## src/rtl/reg_mux_unit.sv

```systemverilog
// Loadable up/down counting register whose own bits drive a 4:1 bit mux.
// out is the register itself; mux_out is a combinational tap of it.

module reg_mux4 (
  input  logic [1:0] sel,
  input  logic       d0,
  input  logic       d1,
  input  logic       d2,
  input  logic       d3,
  output logic       y
);

  // Explicit 4:1 select; default keeps the output known on any select value.
  always_comb begin
    y = 1'b0;
    case (sel)
      2'd0:    y = d0;
      2'd1:    y = d1;
      2'd2:    y = d2;
      2'd3:    y = d3;
      default: y = 1'b0;
    endcase
  end

endmodule

module reg_mux_unit #(
  parameter int WIDTH = 6
) (
  input  logic             clk,
  input  logic             rst,
  input  logic             ld,
  input  logic             inc,
  input  logic             dec,
  input  logic [WIDTH-1:0] in,
  output logic [WIDTH-1:0] out,
  output logic             mux_out
);

  logic [WIDTH-1:0] q_r;
  logic [WIDTH-1:0] q_next_s;
  logic [1:0]       sel_s;
  logic [WIDTH-1:0] one_s;

  assign one_s = {{(WIDTH-1){1'b0}}, 1'b1};

  // Next-state selection: load beats counting; inc and dec together cancel.
  always_comb begin
    q_next_s = q_r;
    if (ld) begin
      q_next_s = in;
    end else if (inc && !dec) begin
      q_next_s = q_r + one_s;
    end else if (dec && !inc) begin
      q_next_s = q_r - one_s;
    end else begin
      q_next_s = q_r;
    end
  end

  // State register with asynchronous active-low clear.
  always_ff @(posedge clk or negedge rst) begin
    if (!rst) begin
      q_r <= {WIDTH{1'b0}};
    end else begin
      q_r <= q_next_s;
    end
  end

  assign out = q_r;

  // q[0] is the select MSB, q[1] the select LSB.
  assign sel_s = {q_r[0], q_r[1]};

  reg_mux4 u_mux (
    .sel (sel_s),
    .d0  (q_r[2]),
    .d1  (q_r[3]),
    .d2  (q_r[4]),
    .d3  (q_r[4]),
    .y   (mux_out)
  );

endmodule

```

## config.mk

```make
export PLATFORM = asap7
export DESIGN_NAME = reg_mux_unit
export DESIGN_NICKNAME = d
export VERILOG_FILES = /design/src/rtl/reg_mux_unit.sv
export SDC_FILE = /design/constraint.sdc
export NUM_CORES = 1
export LEC_CHECK = 0
export ABC_AREA = 0
export BUFFER_PORTS_ARGS = -buffer_cell BUFx4_ASAP7_75t_R
export CORE_AREA = 0.5 0.5 4.6 4.8
export CORNER = TC
export DETAILED_ROUTE_END_ITERATION = 12
export DIE_AREA = 0 0 5.1 5.3
export HOLD_SLACK_MARGIN = 6.0
export PLACE_DENSITY = 0.81
export SLEW_MARGIN = 20
export SYNTH_ARGS = -nofsm -noshare
export SYNTH_HDL_FRONTEND = slang
export SYNTH_SLANG_ARGS = --single-unit
```

## constraint.sdc

```tcl
# times in ps, capacitances in fF
create_clock -name clk -period 263 [get_ports clk]
set_input_delay 26.3 -clock clk [delete_from_list [all_inputs] [get_ports clk]]
set_output_delay 26.3 -clock clk [all_outputs]
set_load 0.5 [all_outputs]
```

; ---- Word-level counts from Yosys, hierarchy flattened
; Index checks and enable logic that the tools add are counted.
[totals]
reg_bits = 6
latchBits = 0
mem_bits_rw = 0
romBits = 0
in_bits = 11
out_inout_bits = 7
word_cells = 17
n_memories = 0
[op_classes]
add_sub_neg = 2
n_mul = 0
div_mod_pow = 0
order_cmp = 0
eq_ne = 3
shifts = 0
muxes = 4
bitwise_logic = 0
reduce_logical = 7
[ops]
columns = cell, count
row1 = $mux W6, 3
row2 = $add A6 B1 Y6 const B, 1
row3 = $sub A6 B1 Y6 const B, 1
row4 = $eq A2 B2 Y1 const B, 2
row5 = $pmux W1 S3, 1
row6 = $reduce_bool A3 Y1, 1
row7 = $eq A2 B1 Y1 const B, 1
row8 = $logic_and A1 B1 Y1, 2
row9 = $logic_not A1 Y1, 2
row10 = $logic_not A2 Y1, 1
row11 = $reduce_or A2 Y1, 1

; ---- Logic depth before layout (Yosys ltp)
[logic_depth]
ltp_word = 5
ltp_mapped = 7
mapped_depth_nobuf = 7

; ---- Hierarchy
; From an unflattened synthesis, not the netlist that was laid out.
[hier_totals]
hier_cells = 63
area_unflattened_um2 = 7.684
[by_module_without_submodules]
columns = mod, n_inst, cells_each, area_each_um2, seq_area_each_um2
row1 = reg_mux_unit, 1, 55, 6.998, 2.274
row2 = reg_mux4, 1, 8, 0.685, 0.000

; ---- Worst setup path after synthesis
; OpenSTA, ideal clock, no wires.
[synth_timing]
path_kind = reg2reg
startpoint = register q_r[0] (netlist: out[0])
endpoint = register q_r[4] (netlist: out[4])
setup_ps = 19.0
arrival_ps = 235.3
required_time_ps = 244.0
setup_slack_ps = 8.7
path_stages_with_launch = 7
path_buffers = 0
synth_period_minus_slack_ps = 254.3
path_cell_list = DFFASRHQNx1 > INVx1 > FAx1 > INVx1 > AND5x1 > OR3x1 > AO31x2
[synth_via]
elab_chain_len = 4
word_cells_on_any_way = 5
classes_between = add/sub (2) / mux (3)
[synth_lines]
columns = element, line_no
row1 = "start, declared", 40  ; logic [WIDTH-1:0] q_r;
row2 = "start signal, assigned", 64  ; q_r <= {WIDTH{1'b0}};
row3 = "start signal, assigned", 66  ; q_r <= q_next_s;
row4 = $sub A6 B1 Y6, 55  ; q_next_s = q_r - one_s;
row5 = $mux W6, 54  ; end else if (dec && !inc) begin
row6 = $mux W6 *, 52  ; end else if (inc && !dec) begin
row7 = $mux W6 *, 50  ; if (ld) begin
; Every way passes the cells marked *; elsewhere a longest branch is shown, timed or not. The select of a mux whose other input is x is not followed.
; A chain may end at the register's enable or synchronous reset.

; ---- Worst setup path after layout
[layout_timing]
startpoint = register q_r[1] (netlist: out[1])
endpoint = register q_r[4] (netlist: out[4])
; The elaborated chain is that of the path after synthesis.

==> results.toml <==
[sta]
slew_violations = 0
relSlewSlack_pct = 79.4
rsz0062_at_grt = "no"
finalHoldViolCount = 0
worst_pin_slew_ps = 65.9
fmax_mhz = 4060
fin_tns_setup_ps = 0
period_minus_slack_ps = 246
period_share_pct = 93.6
setup_viol_count_final = 0
clock_skew_ps = 1.50
fin_hold_ws_ps = 18.2

[detailed_routing]
wirelength_um = 139
drc_errors = 0
wl_per_cell_um = 1.20
post_drt_via_cell_ratio = 5.51
dr_total_vias = 639
drt_pass1_iterations = 2
drt.antenna.violating_nets = 0
initialDrtViolationCount = 5

[power]
power.switching_w = 0.0000342
power.total_w = 0.000100
leakage_nw = 7.32
clkPwrFrac_pct = 20.9
internal_power_w = 0.0000658
powerDensity_nw_per_um2 = 9260
pwr-share-seq_pct = 30.3
switching_share_pct = 34.2
p_comb_share_pct = 48.8
peakVddDrop_v = 0.00275

[synth]
synthXorXnorAreaFrac_pct = 4.10
synth_flop_cell = "DFFASRHQNx1"
synth-async-reset-ratio_pct = 100
synth_compound_area_share_pct = 21.6
synth_comb_area_leader = "simple AND/OR/NAND/NOR gates"
synth-simple-area-share_pct = 29.1
synth.distinct_cells = 26
synth_fa_ha_area_share_pct = 2.61
ys_seq_elements = 6
syn_inst = 61
ys_seq_area_share_pct = 29.1
ys_warn_count = 1
avgSynthCellArea_um2 = 0.128
syn_area_um2 = 7.82

[worst_setup_path]
path_class = "reg2reg"
rr_worst_depth = 6
critical_path.endpoint = "out[4]$_DFFE_PN0P_"
cp.arrival_ps = 264
cp-end-kind = "register"
r2r-start = "out[1]$_DFFE_PN0P_"
timing.rr.end = "out[4]$_DFFE_PN0P_"
critPathRequiredTime_ps = 281
cp_max_fo = 3
start_kind = "register"
reg2reg_slack_ps = 17
critPathLaunch = "out[1]$_DFFE_PN0P_"

[layout]
fill_cells = 96
fin_nets = 100
area_growth_pct = 38.1
antenna_cells = 0
multi_input_area_um2 = 4.49
regArea_um2 = 2.27
drive_gt1_share_pct = 47.7
largest_reg_flops = 6

[clock_network]
cts.sinks = 6
root_buffer = "BUFx2"
htreeDepth = 1
numCtsBuffers = 3
clk_pin_slew_ps = 12
hold_buffers = 2
cts_setup_buffers = 0
ctsLongestPathBuffers = 2
clk_latency_ps = 36
cts_tree = "done"
post_cts_resized = 0

[global_routing]
grt_max_degree = 8
grt_pass1_vias = 615
grt_pass1_wl_um = 242
grt.overflow.total = 0
grt_use_total_pct = 7.63

[outcome]
status = "finished clean"

[hold_path]
hold_path.class = "in2reg"

[job]
cap_viol_max_count = 0

[die]
core_region_area_um2 = 16.4
die_area_um2 = 27.0
ios = 18
die_y_um = 5.30
start_util_pct = 47.6
std_cell_rows = 15
die_x_um = 5.10

[placed_design]
dpl.hpwl_um = 119
port_buffers = 17
routabilityCongestion = 0.515
==> cell type report <==
type / instances / area share (%)
Tie cell: 6 / 2.43
Sequential cell: 6 / 21.1
Multi-Input combinational cell: 38 / 41.6
Tap cell: 30 / 8.11
Clock buffer: 3 / 2.03
Inverter: 11 / 4.86
Timing Repair Buffer: 22 / 19.9
==> kinds of logic after synthesis <==
kind of cell	Yosys count
simple gates	23
compound gates	12
flops	6
xor+xnor	2
buf+inv	16
other cells	1
fa+ha+maj	1
==> cell usage in the layout, fill, tap and decap left out, types with 2 or more instances in the layout <==
| cell | synthesis | routed |
|---|---|---|
| INVx1 | 8 | 8 |
| BUFx2 | 3 | 5 |
| OR3x1 | 4 | 4 |
| TIEHIx1 | 1 | 6 |
| AND5x1 | 4 | 4 |
| DFFASRHQNx1 | 6 | 6 |
| AO21x1 | 3 | 3 |
| AND2x2 | 4 | 4 |
| XNOR2x2 | 2 | 2 |
| AO31x2 | 2 | 2 |
| INVx2 | 3 | 3 |
| BUFx3 | 0 | 3 |
| OA211x2 | 2 | 2 |
| BUFx4 | 0 | 17 |
| OR4x1 | 2 | 2 |
| OAI21x1 | 2 | 2 |
| NAND2x1 | 4 | 4 |
==> through the flow <==
step | std cells | instance area, um2 | utilization [%] | worst slack (ps)
3_5_place_dp | 111 | 10.4 | 63.6 | 21.8
2_1_floorplan | 66 | 8.03 | - | 8.72
6_report | 116 | 10.8 | 65.8 | 16.8
3_3_place_gp | 111 | 10.4 | 63.6 | 22.9
4_1_cts | 116 | 10.8 | 65.8 | 18.6
5_1_grt | 116 | 10.8 | 65.8 | 11.4
==> how the worst min path moves through the flow <==
stage | endpoint | cells after the start | startpoint | slack, ps
3_3_place_gp | out[4]$_DFFE_PN0P_ | 1 | rst | 27
3_5_place_dp | out[2]$_DFFE_PN0P_ | 1 | rst | 27
6_report | out[1]$_DFFE_PN0P_ | 2 | in[1] | 18
2_1_floorplan | out[0]$_DFFE_PN0P_ | 0 | rst | 5
4_1_cts | out[1]$_DFFE_PN0P_ | 2 | in[1] | 18
5_1_grt | out[1]$_DFFE_PN0P_ | 2 | in[1] | 18
==> synthesized netlist by cell type (all sizes together) (2+ instances only) <==
cell | number | area [um2]
NAND2 | 4 | 0.350
AO31 | 2 | 0.467
AND2 | 4 | 0.350
AO21 | 3 | 0.262
OAI21 | 2 | 0.233
INV | 11 | 0.525
AND5 | 4 | 0.467
XNOR2 | 2 | 0.321
DFFASRHQN | 6 | 2.27
BUF | 5 | 0.481
OA211 | 2 | 0.233
OR3 | 4 | 0.350
OR4 | 2 | 0.204
==> worst max-delay path: stages, from the launching register on <==
cell	delay, ps
DFFASRHQNx1	62
INVx1	27
FAx1	33
INVx1	19
AND5x1	45
OR3x1	21
AO31x2	21
==> per-layer routing <==
| layer | wire length, um | part of all wire [%] | track usage (%) |
|---|---|---|---|
| M2 | 51 | 37 | 17.9 |
| M3 | 66 | 47 | 14.1 |
| M4 | 16 | 12 | 4.07 |
| M5 | 4 | 2.9 | 1.83 |
| M6 | 0 | 0 | 0 |
| M7 | 0 | 0 | 0 |
==> power groups by stage <==
stage	Sequential [W]	Clock (W)	Combinational, W
2_1_floorplan	0.0000296	0	0.0000344
3_3_place_gp	0.0000307	0	0.0000480
3_5_place_dp	0.0000307	0	0.0000482
4_1_cts	0.0000303	0.0000210	0.0000488
5_1_grt	0.0000306	0.0000220	0.0000512
6_report	0.0000303	0.0000209	0.0000488
Note: power is estimated with default switching activity, not from simulation.
